### src/rtl/imm_decode_stage_pkg.sv
// Shared decode constants: instruction formats, extend-unit select codes and
// field bit positions. The extend unit imports these same definitions.
package imm_decode_stage_pkg;

  typedef enum logic [1:0] {
    FMT_REG   = 2'b00,
    FMT_ADDR  = 2'b01,
    FMT_IMM19 = 2'b10,
    FMT_IMM15 = 2'b11
  } fmt_e;

  localparam logic [1:0] EXT_SEL_REG   = 2'b00;
  localparam logic [1:0] EXT_SEL_ADDR  = 2'b01;
  localparam logic [1:0] EXT_SEL_IMM19 = 2'b10;
  localparam logic [1:0] EXT_SEL_IMM15 = 2'b11;

  localparam int FMT_HI = 31;
  localparam int FMT_LO = 30;
  localparam int OP_HI  = 29;
  localparam int OP_LO  = 23;
  localparam int INM_HI = 22;
  localparam int INM_LO = 0;
  localparam int INM_W  = INM_HI - INM_LO + 1;
  localparam int OP_W   = OP_HI - OP_LO + 1;

  typedef struct packed {
    logic [INM_W-1:0] inm;
    logic [1:0]       sel;
    logic [OP_W-1:0]  op;
  } dec_t;

endpackage

### src/rtl/imm_decode_stage_if.sv
// Stage bus: upstream valid/ready, downstream valid/ready with decoded fields.
interface imm_decode_stage_if #(parameter int CNT_W = 16);
  logic             flush;
  logic             in_valid;
  logic [31:0]      in_instr;
  logic             in_ready;
  logic             out_valid;
  logic             out_ready;
  logic [22:0]      out_inm;
  logic [1:0]       out_extendSel;
  logic [6:0]       out_op;
  logic [CNT_W-1:0] out_count;

  modport master (
    output flush, in_valid, in_instr, out_ready,
    input  in_ready, out_valid, out_inm, out_extendSel, out_op, out_count
  );

  modport slave (
    input  flush, in_valid, in_instr, out_ready,
    output in_ready, out_valid, out_inm, out_extendSel, out_op, out_count
  );
endinterface

### src/rtl/imm_decode_stage_field_decode.sv
// Combinational instruction -> {immediate, extend select, opcode} decode.
module imm_field_decode
  import imm_decode_stage_pkg::*;
(
  input  logic [31:0] i_instr,
  output dec_t        o_dec
);

  // Select the extend mode from the format bits; register format carries no immediate.
  always_comb begin
    o_dec     = '0;
    o_dec.op  = i_instr[OP_HI:OP_LO];
    o_dec.inm = i_instr[INM_HI:INM_LO];
    case (fmt_e'(i_instr[FMT_HI:FMT_LO]))
      FMT_REG: begin
        o_dec.sel = EXT_SEL_REG;
        o_dec.inm = '0;
      end
      FMT_ADDR:  o_dec.sel = EXT_SEL_ADDR;
      FMT_IMM19: o_dec.sel = EXT_SEL_IMM19;
      FMT_IMM15: o_dec.sel = EXT_SEL_IMM15;
      default:   o_dec.sel = EXT_SEL_REG;
    endcase
  end

endmodule

### src/rtl/imm_decode_stage.sv
// Decode stage: one output register plus one skid register so in_ready can be
// a flop while still sustaining one word per cycle.
module imm_decode_stage
  import imm_decode_stage_pkg::*;
#(
  parameter int CNT_W = 16
) (
  input  logic               clk,
  input  logic               rst,
  imm_decode_stage_if.slave  bus
);

  dec_t             w_dec;
  dec_t             r_out;
  dec_t             r_skid;
  logic             r_out_vld;
  logic             r_skid_vld;
  logic             r_in_rdy;
  logic [CNT_W-1:0] r_count;
  logic             w_acc;
  logic             w_otx;
  logic             w_free;

  imm_field_decode u_dec (
    .i_instr (bus.in_instr),
    .o_dec   (w_dec)
  );

  assign w_acc  = bus.in_valid & r_in_rdy;
  assign w_otx  = r_out_vld & bus.out_ready;
  assign w_free = ~r_out_vld | bus.out_ready;

  // Output/skid occupancy, registered in_ready and the delivered-word counter.
  always_ff @(posedge clk or posedge rst) begin
    if (rst) begin
      r_out      <= '0;
      r_skid     <= '0;
      r_out_vld  <= 1'b0;
      r_skid_vld <= 1'b0;
      r_in_rdy   <= 1'b0;
      r_count    <= '0;
    end else begin
      if (w_otx) r_count <= r_count + 1'b1;
      if (bus.flush) begin
        r_out_vld  <= 1'b0;
        r_skid_vld <= 1'b0;
        r_in_rdy   <= 1'b1;
      end else if (w_free) begin
        // Output slot frees: skid drains first (in_ready was low, so no accept).
        if (r_skid_vld) begin
          r_out      <= r_skid;
          r_out_vld  <= 1'b1;
          r_skid_vld <= 1'b0;
        end else begin
          r_out_vld <= w_acc;
          if (w_acc) r_out <= w_dec;
        end
        r_in_rdy <= 1'b1;
      end else if (w_acc) begin
        r_skid     <= w_dec;
        r_skid_vld <= 1'b1;
        r_in_rdy   <= 1'b0;
      end else begin
        r_in_rdy <= ~r_skid_vld;
      end
    end
  end

  assign bus.in_ready      = r_in_rdy;
  assign bus.out_valid     = r_out_vld;
  assign bus.out_inm       = r_out.inm;
  assign bus.out_extendSel = r_out.sel;
  assign bus.out_op        = r_out.op;
  assign bus.out_count     = r_count;

endmodule
### src/flat_wrapper.sv
// flat-port wrapper written by rule: the top's interface ports become plain ports
module imm_decode_stage_flat import imm_decode_stage_pkg::*;
#(
  parameter int CNT_W = 16
)
  (clk, rst, bus_flush, bus_in_valid, bus_in_instr, bus_out_ready, bus_in_ready, bus_out_valid, bus_out_inm, bus_out_extendSel, bus_out_op, bus_out_count);
  imm_decode_stage_if #(.CNT_W(CNT_W)) bus_i ();
  input  logic clk;
  input  logic rst;
  input wire logic [$bits(bus_i.flush)-1:0] bus_flush;
  input wire logic [$bits(bus_i.in_valid)-1:0] bus_in_valid;
  input wire logic [$bits(bus_i.in_instr)-1:0] bus_in_instr;
  input wire logic [$bits(bus_i.out_ready)-1:0] bus_out_ready;
  output wire logic [$bits(bus_i.in_ready)-1:0] bus_in_ready;
  output wire logic [$bits(bus_i.out_valid)-1:0] bus_out_valid;
  output wire logic [$bits(bus_i.out_inm)-1:0] bus_out_inm;
  output wire logic [$bits(bus_i.out_extendSel)-1:0] bus_out_extendSel;
  output wire logic [$bits(bus_i.out_op)-1:0] bus_out_op;
  output wire logic [$bits(bus_i.out_count)-1:0] bus_out_count;
  assign bus_i.flush = bus_flush;
  assign bus_i.in_valid = bus_in_valid;
  assign bus_i.in_instr = bus_in_instr;
  assign bus_i.out_ready = bus_out_ready;
  assign bus_in_ready = bus_i.in_ready;
  assign bus_out_valid = bus_i.out_valid;
  assign bus_out_inm = bus_i.out_inm;
  assign bus_out_extendSel = bus_i.out_extendSel;
  assign bus_out_op = bus_i.out_op;
  assign bus_out_count = bus_i.out_count;
  imm_decode_stage #(.CNT_W(CNT_W)) u_core (.clk(clk), .rst(rst), .bus(bus_i));
endmodule
### config.mk
export PLATFORM = asap7
export DESIGN_NAME = imm_decode_stage_flat
export DESIGN_NICKNAME = d
export VERILOG_FILES = /design/src/rtl/imm_decode_stage_pkg.sv /design/src/rtl/imm_decode_stage_if.sv /design/src/rtl/imm_decode_stage_field_decode.sv /design/src/rtl/imm_decode_stage.sv /design/src/flat_wrapper.sv
export SDC_FILE = /design/constraint.sdc
export NUM_CORES = 1
export LEC_CHECK = 0
export BUFFER_PORTS_ARGS = -buffer_cell BUFx2_ASAP7_75t_R
export CAP_MARGIN = 10
export CORE_ASPECT_RATIO = 0.5
export CORE_MARGIN = 1.2
export CORE_UTILIZATION = 35
export CORNER = WC
export DETAILED_ROUTE_END_ITERATION = 12
export HOLD_SLACK_MARGIN = 10.0
export PLACE_DENSITY_LB_ADDON = 0.2
export REMOVE_ABC_BUFFERS = 1
export SYNTH_ARGS = -nofsm -noshare
export SYNTH_HDL_FRONTEND = slang
export SYNTH_HIERARCHICAL = 1
export SYNTH_MINIMUM_KEEP_SIZE = 0
export SYNTH_SLANG_ARGS = --single-unit
export TNS_END_PERCENT = 5
### constraint.sdc
# times in ps, capacitances in fF
create_clock -name clk -period 496 [get_ports clk]
set_clock_uncertainty 20 [all_clocks]
set_input_delay 24.8 -clock clk [delete_from_list [all_inputs] [get_ports clk]]
set_output_delay 24.8 -clock clk [all_outputs]
set_load 5 [all_outputs]
### asap7_excerpts/config.mk
# Some lines of asap7/config.mk
# A value set with ?= is a default, which the design's own settings replace.
export DONT_USE_CELLS          = *x1p*_ASAP7* *xp*_ASAP7*
export DONT_USE_CELLS          += SDF* ICG*
export PLACE_DENSITY ?= 0.60
export MIN_ROUTING_LAYER       ?= M2
export MIN_CLK_ROUTING_LAYER   ?= M4
export MAX_ROUTING_LAYER       ?= M7
### asap7_excerpts/tech.lef
# Some lines of asap7/lef/asap7_tech_1x_201209.lef
LAYER M2
  TYPE ROUTING ;
  DIRECTION HORIZONTAL ;
  WIDTH 0.018 ;
  PITCH 0.045 0.036 ;
END M2
LAYER M3
  TYPE ROUTING ;
  DIRECTION VERTICAL ;
  PITCH 0.036 ;
  WIDTH 0.018 ;
END M3
LAYER M4
  TYPE ROUTING ;
  DIRECTION HORIZONTAL ;
  PITCH 0.048 ;
  WIDTH 0.024 ;
END M4
LAYER M5
  TYPE ROUTING ;
  DIRECTION VERTICAL ;
  PITCH 0.048 ;
  WIDTH 0.024 ;
END M5
LAYER M6
  TYPE ROUTING ;
  DIRECTION HORIZONTAL ;
  PITCH 0.064 ;
  WIDTH 0.032 ;
END M6
LAYER M7
  TYPE ROUTING ;
  DIRECTION VERTICAL ;
  PITCH 0.064 ;
  WIDTH 0.032 ;
  TYPE ROUTING ;
  DIRECTION VERTICAL ;
END M7
# Some lines of asap7/lef/asap7sc7p5t_28_R_1x_220121a.lef
SITE asap7sc7p5t
  CLASS CORE ;
  SIZE 0.054 BY 0.270 ;
END asap7sc7p5t
### asap7_excerpts/setRC.tcl
# Some lines of asap7/setRC.tcl
# Resistance in kohm and capacitance in fF, per um of wire. Final timing uses extracted values instead.
set_layer_rc -layer M2 -resistance 4.62311E-02 -capacitance 1.84542E-01
set_layer_rc -layer M3 -resistance 3.63251E-02 -capacitance 1.53955E-01
set_layer_rc -layer M4 -resistance 2.03083E-02 -capacitance 1.89434E-01
set_layer_rc -layer M5 -resistance 1.93005E-02 -capacitance 1.71593E-01
set_layer_rc -layer M6 -resistance 1.18619E-02 -capacitance 1.76146E-01
set_layer_rc -layer M7 -resistance 1.25311E-02 -capacitance 1.47030E-01
set_wire_rc -signal -resistance 3.23151E-02 -capacitance 1.73323E-01
set_wire_rc -clock -resistance 5.13971E-02 -capacitance 1.44549E-01
### asap7_excerpts/cells.lib
/* Parts of the Liberty data used for synthesis and timing (excerpt, values as in the source). It
   holds, for a selection of cell families, the type with the most total area after synthesis of run
   1. It also covers part of the worst setup path after layout of run 1. Delay tables are given for
   some arcs of that path, cut to the rows and columns near its slews and loads. Of an arc's
   conditions, only those that set its delay on the path are kept. The other tables are samples, cut
   to their first index points. All files have the units and conditions of the first. Other cells,
   attributes and tables are omitted. */
/* asap7/lib/NLDM/asap7sc7p5t_INVBUF_RVT_SS_nldm_220122.lib.gz */
library (asap7sc7p5t_INVBUF_RVT_SS_nldm_211120) {
  delay_model : table_lookup;
  capacitive_load_unit (1,ff);
  leakage_power_unit : "1pW";
  time_unit : "1ps";
  voltage_unit : "1V";
  input_threshold_pct_fall : 50;
  input_threshold_pct_rise : 50;
  nom_temperature : 100;
  nom_voltage : 0.63;
  output_threshold_pct_fall : 50;
  output_threshold_pct_rise : 50;
  slew_lower_threshold_pct_fall : 10;
  slew_lower_threshold_pct_rise : 10;
  slew_upper_threshold_pct_fall : 90;
  slew_upper_threshold_pct_rise : 90;
  operating_conditions (PVT_0P63V_100C) {
    process : 1;
    temperature : 100;
    voltage : 0.63;
  }
  lu_table_template (delay_template_7x7_x1) {
    variable_1 : input_net_transition;
    variable_2 : total_output_net_capacitance;
  }
  cell (BUFx2_ASAP7_75t_R) {
    area : 0.0729;
    pin (Y) {
      direction : output;
      function : "A";
      timing () {
        related_pin : "A";
        timing_sense : positive_unate;
        timing_type : combinational;
        cell_rise (delay_template_7x7_x1) {
          index_1 ("10, 20");
          index_2 ("1.44, 2.88");
          values ( \
            "26.3042, 31.6256", \
            "29.897, 35.1704" \
          );
        }
      }
    }
    pin (A) {
      direction : input;
      capacitance : 0.5065;
    }
  }
}
/* asap7/lib/NLDM/asap7sc7p5t_OA_RVT_SS_nldm_211120.lib.gz */
library (asap7sc7p5t_OA_RVT_SS_nldm_211120) {
  lu_table_template (delay_template_7x7_x1) {
    variable_1 : input_net_transition;
    variable_2 : total_output_net_capacitance;
  }
  power_lut_template (power_template_7x7_x1) {
    variable_1 : input_transition_time;
    variable_2 : total_output_net_capacitance;
  }
  cell (OA21x2_ASAP7_75t_R) {
    area : 0.10206;
    leakage_power () {
      value : 2495.68;
    }
    pin (Y) {
      direction : output;
      function : "(A1 * B) + (A2 * B)";
      timing () {
        related_pin : "B";
        timing_sense : positive_unate;
        timing_type : combinational;
        when : "(A1 * !A2)";
        cell_rise (delay_template_7x7_x1) {
          index_1 ("40, 80");
          index_2 ("1.44, 2.88");
          values ( \
            "40.1875, 45.9779", \
            "48.4416, 54.4008" \
          );
        }
      }
      internal_power () {
        related_pin : "B";
        when : "(!A1 * A2)";
        rise_power (power_template_7x7_x1) {
          index_1 ("5, 10, 20");
          index_2 ("1.44, 2.88, 5.76");
          values ( \
            "0.137654, 0.143701, 0.149335", \
            "0.135728, 0.141562, 0.147293", \
            "0.132475, 0.137758, 0.143481" \
          );
        }
      }
    }
    pin (A1) {
      direction : input;
      capacitance : 0.513005;
    }
    pin (A2) {
      direction : input;
      capacitance : 0.542924;
    }
    pin (B) {
      direction : input;
      capacitance : 0.531608;
    }
  }
}
/* asap7/lib/NLDM/asap7sc7p5t_SEQ_RVT_SS_nldm_220123.lib */
library (asap7sc7p5t_SEQ_RVT_SS_nldm_220123) {
  power_lut_template (passive_power_template_7x1) {
    variable_1 : input_transition_time;
  }
  cell (DFFASRHQNx1_ASAP7_75t_R) {
    area : 0.37908;
    leakage_power () {
      value : 4004.39;
    }
    pin (QN) {
      direction : output;
      function : "IQN";
    }
    pin (CLK) {
      direction : input;
      capacitance : 0.433982;
      internal_power () {
        when : "(!D * !RESETN * !SETN * !QN)";
        rise_power (passive_power_template_7x1) {
          index_1 ("5, 10, 20");
          values ( \
            "0.212268, 0.210696, 0.208206" \
          );
        }
      }
    }
    pin (D) {
      direction : input;
      capacitance : 0.527811;
    }
    pin (RESETN) {
      direction : input;
      capacitance : 0.704025;
    }
    pin (SETN) {
      direction : input;
      capacitance : 1.02641;
    }
    ff (IQN,IQNN) {
      clear : "!SETN";
      clocked_on : "CLK";
      next_state : "!D";
      preset : "!RESETN";
    }
  }
}
/* asap7/lib/NLDM/asap7sc7p5t_SIMPLE_RVT_SS_nldm_211120.lib.gz */
library (asap7sc7p5t_SIMPLE_RVT_SS_nldm_211120) {
  lu_table_template (delay_template_7x7_x1) {
    variable_1 : input_net_transition;
    variable_2 : total_output_net_capacitance;
  }
  cell (NAND2x1_ASAP7_75t_R) {
    area : 0.08748;
    pin (Y) {
      direction : output;
      function : "(!A) + (!B)";
      timing () {
        related_pin : "B";
        timing_sense : negative_unate;
        timing_type : combinational;
        cell_rise (delay_template_7x7_x1) {
          index_1 ("80, 160, 320");
          index_2 ("0.72, 1.44");
          values ( \
            "30.7731, 39.3122", \
            "41.2719, 53.0757", \
            "56.4957, 71.9807" \
          );
        }
      }
    }
    pin (A) {
      direction : input;
      capacitance : 0.924899;
    }
    pin (B) {
      direction : input;
      capacitance : 0.924444;
    }
  }
  cell (NOR2x1_ASAP7_75t_R) {
    area : 0.08748;
    leakage_power () {
      value : 1352.53;
    }
    pin (Y) {
      direction : output;
      function : "(!A * !B)";
    }
    pin (A) {
      direction : input;
      capacitance : 0.940205;
    }
    pin (B) {
      direction : input;
      capacitance : 0.955654;
    }
  }
  cell (OR2x2_ASAP7_75t_R) {
    area : 0.08748;
    pin (Y) {
      direction : output;
      function : "(A) + (B)";
      timing () {
        related_pin : "A";
        timing_sense : positive_unate;
        timing_type : combinational;
        cell_fall (delay_template_7x7_x1) {
          index_1 ("40, 80");
          index_2 ("1.44, 2.88, 5.76");
          values ( \
            "44.2834, 49.4875, 58.1488", \
            "52.104, 57.5934, 66.4009" \
          );
        }
      }
    }
    pin (A) {
      direction : input;
      capacitance : 0.473034;
    }
    pin (B) {
      direction : input;
      capacitance : 0.486821;
    }
  }
  cell (OR5x1_ASAP7_75t_R) {
    area : 0.11664;
    leakage_power () {
      value : 872.959;
    }
    pin (Y) {
      direction : output;
      function : "(A) + (B) + (C) + (D) + (E)";
    }
    pin (A) {
      direction : input;
      capacitance : 0.483058;
    }
    pin (B) {
      direction : input;
      capacitance : 0.434739;
    }
    pin (C) {
      direction : input;
      capacitance : 0.433194;
    }
    pin (D) {
      direction : input;
      capacitance : 0.434474;
    }
    pin (E) {
      direction : input;
      capacitance : 0.47167;
    }
  }
}
=== Use of the excerpt's cells after synthesis of run 1 ===
{| class="wikitable"
|+ Cells by type
! library cell !! count !! total area (um2)
|-
| DFFASRHQNx1 || 83 || 31.464
|-
| OA21x2 || 56 || 5.715
|-
| OR5x1 || 34 || 3.966
|-
| NOR2x1 || 34 || 2.974
|-
| NAND2x1 || 33 || 2.887
|-
| BUFx2 || 32 || 2.333
|-
| OR2x2 || 4 || 0.350
|-
| types not in the excerpt (14) || 162 || 14.186
|-
| total || 438 || 63.875
|}

=== Worst setup path after layout of run 1, arc by arc ===
Loads are pin plus wire capacitance. Wire resistance can move a delay away from a plain table lookup.

* Kind: register -> register
* Launch clock arrival: 93.0 ps

{| class="wikitable"
|+ Arc by arc
! library cell !! pins !! edges !! wire delay to the input (ps) !! input transition (ps) !! fanout !! load capacitance (fF) !! arc delay (ps)
|-
| DFFASRHQNx1 || CLK to QN || rise to fall || 0.0 || 37.7 || 3 || 2.04 || 107.2
|-
| OR2x2 || A to Y || fall to fall || 0.1 || 52.0 || 3 || 2.30 || 49.8
|-
| OR4x1 || D to Y || fall to fall || 0.1 || 22.7 || 1 || 1.26 || 64.8
|-
| BUFx6f || A to Y || fall to fall || 0.1 || 28.4 || 64 || 55.72 || 69.1
|-
| NAND2x1 || B to Y || fall to rise || 20.0 || 126.9 || 1 || 0.81 || 38.3
|-
| OA21x2 || B to Y || rise to rise || 0.1 || 43.5 || 1 || 0.73 || 38.1
|-
| BUFx2 || A to Y || rise to rise || 0.1 || 19.5 || 1 || 0.63 || 26.8
|}

* Arrival: 507.6 ps
* Required time: 541.1 ps
* Setup slack: 33.5 ps

==> results of run 1 <==
-- power groups by stage --
stage                     registers (uW)  clock network (uW)  logic (uW)
after floorplan                      211                   0         119
after global placement               215                   0         155
after detailed placement             215                   0         156
after CTS                            211                97.9         166
after global routing                 214                 103         174
final                                211                96.3         166
-- layer usage --
layer	global-route usage	up-vias	wire (um)
M4	0.0260	62	121
M5	0.0191	0	57
M7	0	-	0
M3	0.128	262	631
M6	0	0	0
M1	-	1803	-
M2	0.155	2665	554
-- state kept, by name (all words and copies together) (netlist names) --
name                      count
u_core/r_skid                32
u_core/bus.out_inm           23
u_core/bus.out_count         16
u_core/bus.out_op             7
u_core/bus.out_extendSel      2
u_core/bus.in_ready           1
u_core/bus.out_valid          1
u_core/r_skid_vld             1
-- how the worst max path moves through the flow --
stage / startpoint / to / cells past startpoint
floorplan: u_core/bus.out_valid / u_core/r_skid[0] / 3
global placement: u_core/bus.out_valid / u_core/r_skid[20] / 5
detailed placement: u_core/bus.out_valid / u_core/r_skid[0] / 5
CTS: u_core/bus.out_valid / u_core/r_skid[4] / 6
global route: u_core/bus.out_valid / u_core/r_skid[5] / 6
finish: u_core/bus.out_valid / u_core/r_skid[0] / 6
-- cell families after synthesis --
| group | after synthesis | share of synthesized area |
|---|---|---|
| buffers and inverters | 95 | 0.0870 |
| other | 1 | 0.000685 |
| AND/OR/NAND/NOR | 154 | 0.230 |
| flip-flops | 83 | 0.493 |
| AO/OA/AOI/OAI | 90 | 0.152 |
| XOR/XNOR | 15 | 0.0386 |
-- final cells by class --
type | count | area (um^2) | area share
repair buffers | 176 | 13.1 | 0.161
well taps | 68 | 1.98 | 0.0244
flip-flops and latches | 83 | 31.5 | 0.388
inverters | 55 | 2.48 | 0.0306
multi-input cells | 259 | 26.8 | 0.331
clock buffers | 13 | 1.44 | 0.0178
tie cells | 83 | 3.63 | 0.0448
clock inverters | 3 | 0.248 | 0.00306
-- critical path: cells and delay by family (launching register included) --
family	cells	cell delay, ps
and+or+nand+nor	3	153
buffers and inverters	2	96
AOI/OAI and AO/OA	1	38
DFF	1	107
-- cells in the final DEF, fill, tap and decap left out, types with 4 or more instances in the layout --
cell | Yosys | layout
AND2x2 | 33 | 33
BUFx2 | 32 | 170
BUFx3 | 5 | 6
BUFx4 | 0 | 9
DFFASRHQNx1 | 83 | 83
INVx1 | 55 | 53
NAND2x1 | 33 | 33
NOR2x1 | 34 | 34
OA21x2 | 56 | 56
OAI21x1 | 33 | 33
OR2x2 | 4 | 4
OR3x1 | 9 | 9
OR5x1 | 34 | 34
TIEHIx1 | 1 | 83
XNOR2x1 | 4 | 4
XNOR2x2 | 11 | 11
-- through the flow --
| stage | util | total power (uW) | instances | cell area [um^2] | setup TNS [ps] |
|---|---|---|---|---|---|
| finish | 0.464 | 473 | 740 | 81.1 | 0 |
| global route | 0.464 | 491 | 740 | 81.1 | 0 |
| CTS | 0.462 | 475 | 736 | 80.8 | 0 |
| detailed placement | 0.421 | 370 | 644 | 73.6 | 0 |
| global placement | 0.421 | 369 | 644 | 73.6 | 0 |
| floorplan | - | 330 | 480 | 64.3 | -9606 |
-- timing repair --
item / CTS / global route
setup buffers: 0 / 1
hold buffers: 76 / 3
setup endpoints to repair: 0 / 3
endpoints found under the hold margin: 129 / 3
==> metrics.log, run 1 <==
[metrics] result of the run: finished clean
[metrics] number of antenna cells inserted: 0
[metrics] Die Ht: 12.0 um
[metrics] net total in the final layout: between 700 and 800
[metrics] fraction of final layout cells with drive strength greater than 1: 0.448
[metrics] average via count per standard cell: ~6.5
[metrics] vias in the first global route: ~4600
[metrics] number of DRC markers after the initial detailed-route iteration: around 130
[metrics] Hold WC Path Type: primary input to asynchronous set/reset pin
[metrics] endpoint kind of the worst setup timing path: flop
[metrics] classification of the worst setup path: flop to flop
[metrics] relative slew slack: 0.290
[metrics] CTS buffer count: 9
[metrics] RSZ-0062 raised after global routing: false
[metrics] share of the yosys chip area belonging to registers: 0.493
[metrics] Least-Margin Pin Slew: 227 ps
[metrics] Die X: about 22 um
[metrics] first-pass GRT wire length: approximately 2200 um
[metrics] end of the worst register-to-register path: u_core/r_skid[0]
[metrics] cell accounting for the most synthesized area: DFFASRHQNx1
[metrics] Final Hold Violating Endpoints: 0
[metrics] max-cap viol count: 0
[metrics] register clock-pin slew on the reported worst setup and hold paths: approximately 40 ps
[metrics] final worst slack: around 33 ps
[metrics] delay of the slowest critical-path stage: about 110 ps
[metrics] netlist area before placement: roughly 64 um^2
[metrics] most numerous cell in the Yosys netlist: DFFASRHQNx1
[metrics] sequential share of power: 0.446
[metrics] peak fanout along the critical path: 64
[metrics] sw frac: 0.358
[metrics] RR Startpoint: u_core/bus.out_valid
[metrics] remaining global-route overflow: 0
[metrics] Hold WS: approximately 9.2 ps
[metrics] first-pass iteration count of the detailed router: 4
[metrics] slowest stage cell, crit path: DFFASRHQNx1
[metrics] number of synthesized register bits: 83
[metrics] TritonCTS clock tree: done
[metrics] number of cells produced by synthesis: roughly 440
[metrics] final worst path period share: 0.932
[metrics] Warnings, synthesis: 34
[metrics] Post-Syn Area per Cell: roughly 0.15 um^2
[metrics] CTS max path bufs: 2
[metrics] DR WL/cell: about 1.8 um
[metrics] commonest cells in the synthesized netlist: DFFASRHQNx1 (83), OA21x2 (56), INVx1 (55), NOR2x1 (34), OR5x1 (34)
[metrics] upper clock frequency limit: around 2.2 GHz
[metrics] Routed Wire Length: around 1400 um
[metrics] source-to-sink clock delay at the later pin of the worst-skew pair: roughly 95 ps
[metrics] critical path data arrival time: 508 ps
[metrics] DP Wirelength: 884 um
[metrics] Pwr Density: around 5800 mW/mm^2
[metrics] vias: 4792
[metrics] Routed Antenna Nets: 0
[metrics] count of pins over their slew limit: 0
[metrics] Sinks on Clock Net: 83
[metrics] switching pwr: around 170 uW
[metrics] portion of total power attributed to the clock network: 0.204
[metrics] Logic pwr share: 0.350
[metrics] internal reg-to-reg setup slack: approximately 33 ps
[metrics] core area: about 170 um^2
[metrics] fraction of synthesis flops using an asynchronous set or reset pin: 1.00
[metrics] Cell Chain, Critical Path: OR2x2, OR4x1, BUFx6f, NAND2x1, OA21x2, BUFx2
[metrics] Internal Dissipation: 303 uW
[metrics] peak supply drop: 2.12 mV
[metrics] cell count of the worst reg-to-reg path: 6
[metrics] Syn-to-layout area delta: 27.0%
[metrics] Root Driver: BUFx4
[metrics] required time reported for the critical path endpoint: ~540 ps
[metrics] area share of the largest cell type after synthesis: 0.493
[metrics] standard-cell row count: 34
[metrics] total routing resource utilization after global routing: 0.0669
[metrics] Worst Setup Slack post-DPL: 54.2 ps
[metrics] number of cells upsized or downsized after cts: 0
[metrics] number of primary I/O pins: 87
[metrics] Leakage: a little under 0.8 uW
[metrics] number of DRC violations after detailed routing: 0
[metrics] routability congestion estimate: around 0.53
[metrics] startpoint kind of the worst setup timing path: flop
[metrics] area enclosed by the die boundary: roughly 260 um^2
[metrics] number of buffers added on ports: 86
[metrics] unique cell type count in the Yosys netlist: 21
[metrics] H-tree levels: 3
[metrics] final critical delay including setup and external delays: about 460 ps
[metrics] setup violators final: 0
[metrics] Initial Util: 0.365
[metrics] fill cell count: just under 1000
[metrics] pin count of the biggest net entering global routing: 65
[metrics] largest cells by area after synthesis: DFFASRHQNx1 (49%), OA21x2 (8.9%), OR5x1 (6.2%)
[metrics] Main synth FF type: DFFASRHQNx1
Note: power is estimated with default switching activity, not from simulation.
==> run 2: changes to the inputs <==
Settings changed: CELL_PAD_IN_SITES_DETAIL_PLACEMENT set to 0, CELL_PAD_IN_SITES_GLOBAL_PLACEMENT set to 1, CORE_ASPECT_RATIO 0.5 to not set.
==> metrics.log, run 2 (synthesis results as in run 1) <==
[metrics] source-to-sink clock delay at the later pin of the worst-skew pair: 94 ps (about the same)
[metrics] result of the run: finished clean
[metrics] delay of the slowest critical-path stage: 110 ps (+3 ps)
[metrics] area enclosed by the die boundary: 253 um^2 (-1.5%)
[metrics] DP Wirelength: 919 um (+4.0%)
[metrics] standard-cell row count: 49 (+44%)
[metrics] Pwr Density: 5870 mW/mm^2 (+0.76%)
[metrics] DR WL/cell: 1.86 um (+0.79%)
[metrics] setup violators final: 0 (unchanged)
[metrics] net total in the final layout: 701 (-0.43%)
[metrics] critical path data arrival time: 482 ps (-25 ps)
[metrics] upper clock frequency limit: 2.29 GHz (+5.9%)
[metrics] routability congestion estimate: 0.551 (+4.9%)
[metrics] vias in the first global route: 4597 (+0.39%)
[metrics] number of DRC markers after the initial detailed-route iteration: 90 (-28%)
[metrics] CTS buffer count: 9 (unchanged)
[metrics] Final Hold Violating Endpoints: 0 (unchanged)
[metrics] Die X: 15.9 um (-26%)
[metrics] final worst path period share: 0.881 (-0.0520)
[metrics] register clock-pin slew on the reported worst setup and hold paths: 38 ps (about the same)
[metrics] Routed Wire Length: 1430 um (+4.5%)
[metrics] number of DRC violations after detailed routing: 0 (unchanged)
[metrics] fraction of final layout cells with drive strength greater than 1: 0.445 (-0.00248)
[metrics] pin count of the biggest net entering global routing: 65 (unchanged)
[metrics] RSZ-0062 raised after global routing: false
[metrics] vias: 4853 (+1.3%)
[metrics] relative slew slack: 0.280 (-0.00967)
[metrics] number of cells upsized or downsized after cts: 0 (unchanged)
[metrics] fin util: 0.462 (-0.00191)
[metrics] remaining global-route overflow: 0 (unchanged)
[metrics] H-tree levels: 3 (unchanged)
[metrics] Root Driver: BUFx4
[metrics] count of pins over their slew limit: 0 (unchanged)
[metrics] Least-Margin Pin Slew: 230 ps (+3.09 ps)
[metrics] total routing resource utilization after global routing: 0.0701 (+0.00318)
[metrics] TritonCTS clock tree: done
[metrics] kind of cell with the highest combined delay on the critical path: simple AND/OR/NAND/NOR gates
[metrics] classification of the worst setup path: flop to flop
[metrics] number of antenna cells inserted: 0 (unchanged)
[metrics] slowest stage cell, crit path: DFFASRHQNx1
[metrics] Leakage: 0.793 uW (+1.0%)
[metrics] Hold WS: 4.22 ps (-4.95 ps)
[metrics] commonest non-fill, non-tap cell in the layout: BUFx2
[metrics] final critical delay including setup and external delays: 437 ps (-25.8 ps)
[metrics] CP dominant cell by count: OR4x1
[metrics] fill cell count: 959 (-0.21%)
[metrics] average via count per standard cell: 6.33 (-2.3%)
[metrics] required time reported for the critical path endpoint: 542 ps (about the same)
[metrics] first-pass iteration count of the detailed router: 4 (unchanged)
[metrics] number of buffers added on ports: 86 (unchanged)
[metrics] Cell Chain, Critical Path: OR4x1, OR4x1, OR5x1, XNOR2x1
[metrics] peak fanout along the critical path: 9 (-86%)
[metrics] Syn-to-layout area delta: 28.6%
[metrics] Initial Util: 0.359 (-0.00595)
[metrics] peak supply drop: 1.63 mV (-23%)
[metrics] largest register by flop count: u_core/r_skid
[metrics] startpoint kind of the worst setup timing path: flop
[metrics] first-pass GRT wire length: 2260 um (+2.8%)
[metrics] endpoint kind of the worst setup timing path: flop
[metrics] number of primary I/O pins: 87 (unchanged)
[metrics] core area: 178 um^2 (+1.7%)
[metrics] commonest cells after routing, fill and taps aside: BUFx2 (170), DFFASRHQNx1 (83), TIEHIx1 (83), OA21x2 (56), INVx1 (53)
[metrics] Routed Antenna Nets: 0 (unchanged)
[metrics] Sinks on Clock Net: 83 (unchanged)
[metrics] Hold WC Path Type: primary input to asynchronous set/reset pin
[metrics] buffering stage count on the worst path with inverters included: 0 (-2)
[metrics] CTS max path bufs: 2 (unchanged)
[metrics] Die Ht: 15.9 um (+33%)
[metrics] max-cap viol count: 0 (unchanged)
[metrics] number of flip-flops in the largest register: 32 (unchanged)
[run 2: timing repair]
| item | 4_1_cts | 5_1_grt |
|---|---|---|
| hold buffers | 75 | 0 |
| setup buffers | 0 | 0 |
| hold endpoints to repair | 128 | 0 |
[run 2: report_power, final]
part	internal, uW	total (uW)	switching, uW	leakage [uW]
Combinational	76.0	166	90.0	0.554
Sequential	184	210	26.2	0.205
Clock	53.8	105	51.6	0.0328
[run 2: final timing paths]
check                      cells past startpoint  slack (ps)                    start                       end
max in group asynchronous                      5         302                      rst    u_core/bus.out_inm[21]
max                                            4          59  u_core/bus.out_count[1]  u_core/bus.out_count[15]
min reg2reg                                    1          61     u_core/bus.out_op[3]      u_core/bus.out_op[3]
min in group clk                               6          16         bus_in_instr[26]      u_core/bus.out_op[3]
max reg2reg                                    4          59  u_core/bus.out_count[1]  u_core/bus.out_count[15]
min                                            4           4                      rst      u_core/bus.out_op[3]
[run 2: tightest hold or removal path: cells and delay by family]
kind | cells | cell delay (ps)
buffers and inverters | 4 | 150
[run 2: per-layer routing]
layer	up-vias	share of wire	GRT usage	wire length (um)
M7	-	0	0	0
M6	0	0	0	0
M5	0	0.041	0.0251	58
M4	64	0.083	0.0194	118
M3	272	0.51	0.147	721
M2	2719	0.37	0.149	526
M1	1798	-	-	-
[run 2: area by class of cell]
class,count,area (um^2),share of cell area
flip-flops and latches,83,31.5,0.383
multi-input cells,259,26.8,0.326
repair buffers,173,13.0,0.158
tie cells,83,3.63,0.0442
well taps,98,2.86,0.0348
inverters,55,2.48,0.0302
clock buffers,16,1.90,0.0231
[run 2: through the flow]
stage | total power [uW] | instance area [um^2] | cells | TNS [ps] | setup WS, ps
6_report | 482 | 82.1 | 767 | 0 | 59.3
5_1_grt | 500 | 82.1 | 767 | 0 | 40.5
4_1_cts | 485 | 82.1 | 767 | 0 | 58.7
3_5_place_dp | 371 | 74.8 | 676 | 0 | 63.3
3_3_place_gp | 370 | 74.8 | 676 | 0 | 68.6
2_1_floorplan | 330 | 64.3 | 480 | -9606 | -157
==> run 3: changes to the inputs <==
Settings changed: BUFFER_PORTS_ARGS -buffer_cell BUFx2_ASAP7_75t_R to not set, CORE_UTILIZATION 35 to 50, DONT_BUFFER_PORTS set to 1, SLEW_MARGIN set to 0.
==> metrics.log, run 3 (synthesis results as in run 1) <==
[metrics] standard-cell row count: 41 (-16%)
[metrics] peak fanout along the critical path: 9 (unchanged)
[metrics] number of flip-flops in the largest register: 32 (unchanged)
[metrics] cell count of the worst reg-to-reg path: 4 (unchanged)
[metrics] fin util: 0.629 (+0.167)
[metrics] source-to-sink clock delay at the later pin of the worst-skew pair: 93 ps (about the same)
[metrics] remaining global-route overflow: 0 (unchanged)
[metrics] vias: 4635 (-4.5%)
[metrics] Syn-to-layout area delta: 22.4%
[metrics] vias in the first global route: 4488 (-2.4%)
[metrics] Die X: 13.7 um (-14%)
[metrics] total design power: 461 uW (-4.3%)
[metrics] fraction of final layout cells with drive strength greater than 1: 0.403 (-0.0429)
[metrics] relative slew slack: 0.338 (+0.0581)
[metrics] Least-Margin Pin Slew: 212 ps (-18.6 ps)
[metrics] endpoint kind of the worst setup timing path: flop
[metrics] setup violators final: 0 (unchanged)
[metrics] first-pass iteration count of the detailed router: 4 (unchanged)
[metrics] peak supply drop: 3.71 mV (+130%)
[metrics] startpoint kind of the worst setup timing path: flop
[metrics] net total in the final layout: 653 (-6.8%)
[metrics] RR Startpoint: u_core/bus.out_count[1]
[metrics] commonest non-fill, non-tap cell in the layout: BUFx2
[metrics] Final Hold Violating Endpoints: 0 (unchanged)
[metrics] Hold WC Path Type: primary input to asynchronous set/reset pin
[metrics] H-tree levels: 3 (unchanged)
[metrics] Pwr Density: 5900 mW/mm^2 (+0.51%)
[metrics] upper clock frequency limit: 2.23 GHz (-2.6%)
[metrics] filler-free cell count of the finished design: 703 (-8.3%)
[metrics] commonest cells after routing, fill and taps aside: BUFx2 (122), DFFASRHQNx1 (83), TIEHIx1 (83), OA21x2 (56), INVx1 (53)
[metrics] Initial Util: 0.514 (+0.155)
[metrics] DR WL/cell: 1.87 um (+0.53%)
[metrics] first-pass GRT wire length: 2170 um (-3.7%)
[metrics] core area: 124 um^2 (-30%)
[metrics] DP Area: 68.0 um^2 (-9.1%)
[metrics] total routing resource utilization after global routing: 0.0871 (+0.0170)
[metrics] area of all placed cells without fillers: 78.2 um^2 (-4.8%)
[metrics] average via count per standard cell: 6.59 (+4.2%)
[metrics] Root Driver: BUFx4
[metrics] Sinks on Clock Net: 83 (unchanged)
[metrics] cell count after placement: 574 (-15%)
[metrics] internal reg-to-reg setup slack: 47 ps (-12 ps)
[metrics] final worst path period share: 0.904 (+0.0237)
[metrics] number of DRC markers after the initial detailed-route iteration: 92 (+2.2%)
[metrics] Die Ht: 13.7 um (-14%)
[metrics] worst setup path start: u_core/bus.out_count[1]
[metrics] end of the worst register-to-register path: u_core/bus.out_count[15]
[metrics] max-cap viol count: 0 (unchanged)
[metrics] largest register by flop count: u_core/r_skid
[metrics] number of antenna cells inserted: 0 (unchanged)
[metrics] Worst Setup EP: u_core/bus.out_count[15]
[metrics] number of buffers added on ports: 0 (-100%)
[metrics] classification of the worst setup path: flop to flop
[metrics] required time reported for the critical path endpoint: 535 ps (-7 ps)
[metrics] CTS buffer count: 9 (unchanged)
[metrics] Post-CTS Setup Bufs: 0 (unchanged)
[metrics] critical path data arrival time: 488 ps (+5 ps)
[metrics] area enclosed by the die boundary: 188 um^2 (-26%)
[metrics] result of the run: finished clean
[metrics] Routed Wire Length: 1310 um (-7.9%)
[metrics] register clock-pin slew on the reported worst setup and hold paths: 38 ps (about the same)
[metrics] number of DRC violations after detailed routing: 0 (unchanged)
[metrics] DP Wirelength: 807 um (-12%)
[metrics] pin count of the biggest net entering global routing: 70 (+7.7%)
[metrics] TritonCTS clock tree: done
[metrics] Leakage: 0.741 uW (-6.6%)
[metrics] count of pins over their slew limit: 0 (unchanged)
[metrics] number of primary I/O pins: 87 (unchanged)
[metrics] Routed Antenna Nets: 0 (unchanged)
[metrics] RSZ-0062 raised after global routing: false
[metrics] routability congestion estimate: 0.521 (-5.5%)
[metrics] final critical delay including setup and external delays: 449 ps (+11.8 ps)
[metrics] CTS max path bufs: 2 (unchanged)
==> run 3: cell count changes in the layout (fill, tap and decap cells not counted) <==
| cell | change |
|---|---|
| BUFx2 | -48 |
| BUFx6f | -1 |
| BUFx8 | +1 |
==> run 3: timing repair <==
item | in CTS | in global routing
hold endpoints to repair | 147 | 0
hold buffers | 113 | 0
setup endpoints to repair | 0 | 0
==> run 3: where the power goes <==
part / internal, uW / switching (uW)
combinational: 61.2 / 85.3
sequential: 184 / 26.4
clock: 53.8 / 50.0
total: 299 / 162
==> run 3: per-layer routing <==
metal  vias to the layer above  routed length, um  global-route usage  share of wire
M1                        1705                  -                   -              -
M2                        2615                479               0.189           0.36
M3                         253                659               0.176           0.50
M4                          62                112              0.0277          0.085
M5                           0                 62              0.0348          0.047
M6                           0                  0                   0              0
M7                           -                  0                   0              0
==> run 3: stage by stage <==
stage	worst slack [ps]	setup TNS [ps]	hold WS [ps]
floorplan	-157	-9606	-6.26
global placement	66.3	0	1.94
detailed placement	57.9	0	1.94
CTS	51.3	0	13.1
global route	42.2	0	13.4
finish	47.5	0	16.2
==> run 3: worst min path at each step <==
stage	from	end	slack [ps]	cells after the start
after floorplan	bus_flush	u_core/bus.out_valid	-6	1
after global placement	bus_flush	u_core/bus.out_valid	2	1
after detailed placement	bus_flush	u_core/bus.out_valid	2	1
after CTS	bus_in_valid	u_core/bus.out_valid	13	4
after global routing	bus_in_instr[16]	u_core/r_skid[25]	13	5
final	rst	u_core/bus.out_op[6]	16	5
==> run 3: layout make-up <==
| type | instances | area [um^2] |
|---|---|---|
| Clock buffer | 16 | 1.90 |
| Fill cell | 707 | 46.1 |
| Inverter | 55 | 2.48 |
| Multi-Input combinational cell | 259 | 26.8 |
| Sequential cell | 83 | 31.5 |
| Tap cell | 82 | 2.39 |
| Tie cell | 83 | 3.63 |
| Timing Repair Buffer | 125 | 9.52 |
==> run 3: worst max-delay path, cell delays in order, from the launching register on <==
cell	delay [ps]
DFFASRHQNx1	113
OR4x1	69
OR4x1	99
OR5x1	89
XNOR2x1	22
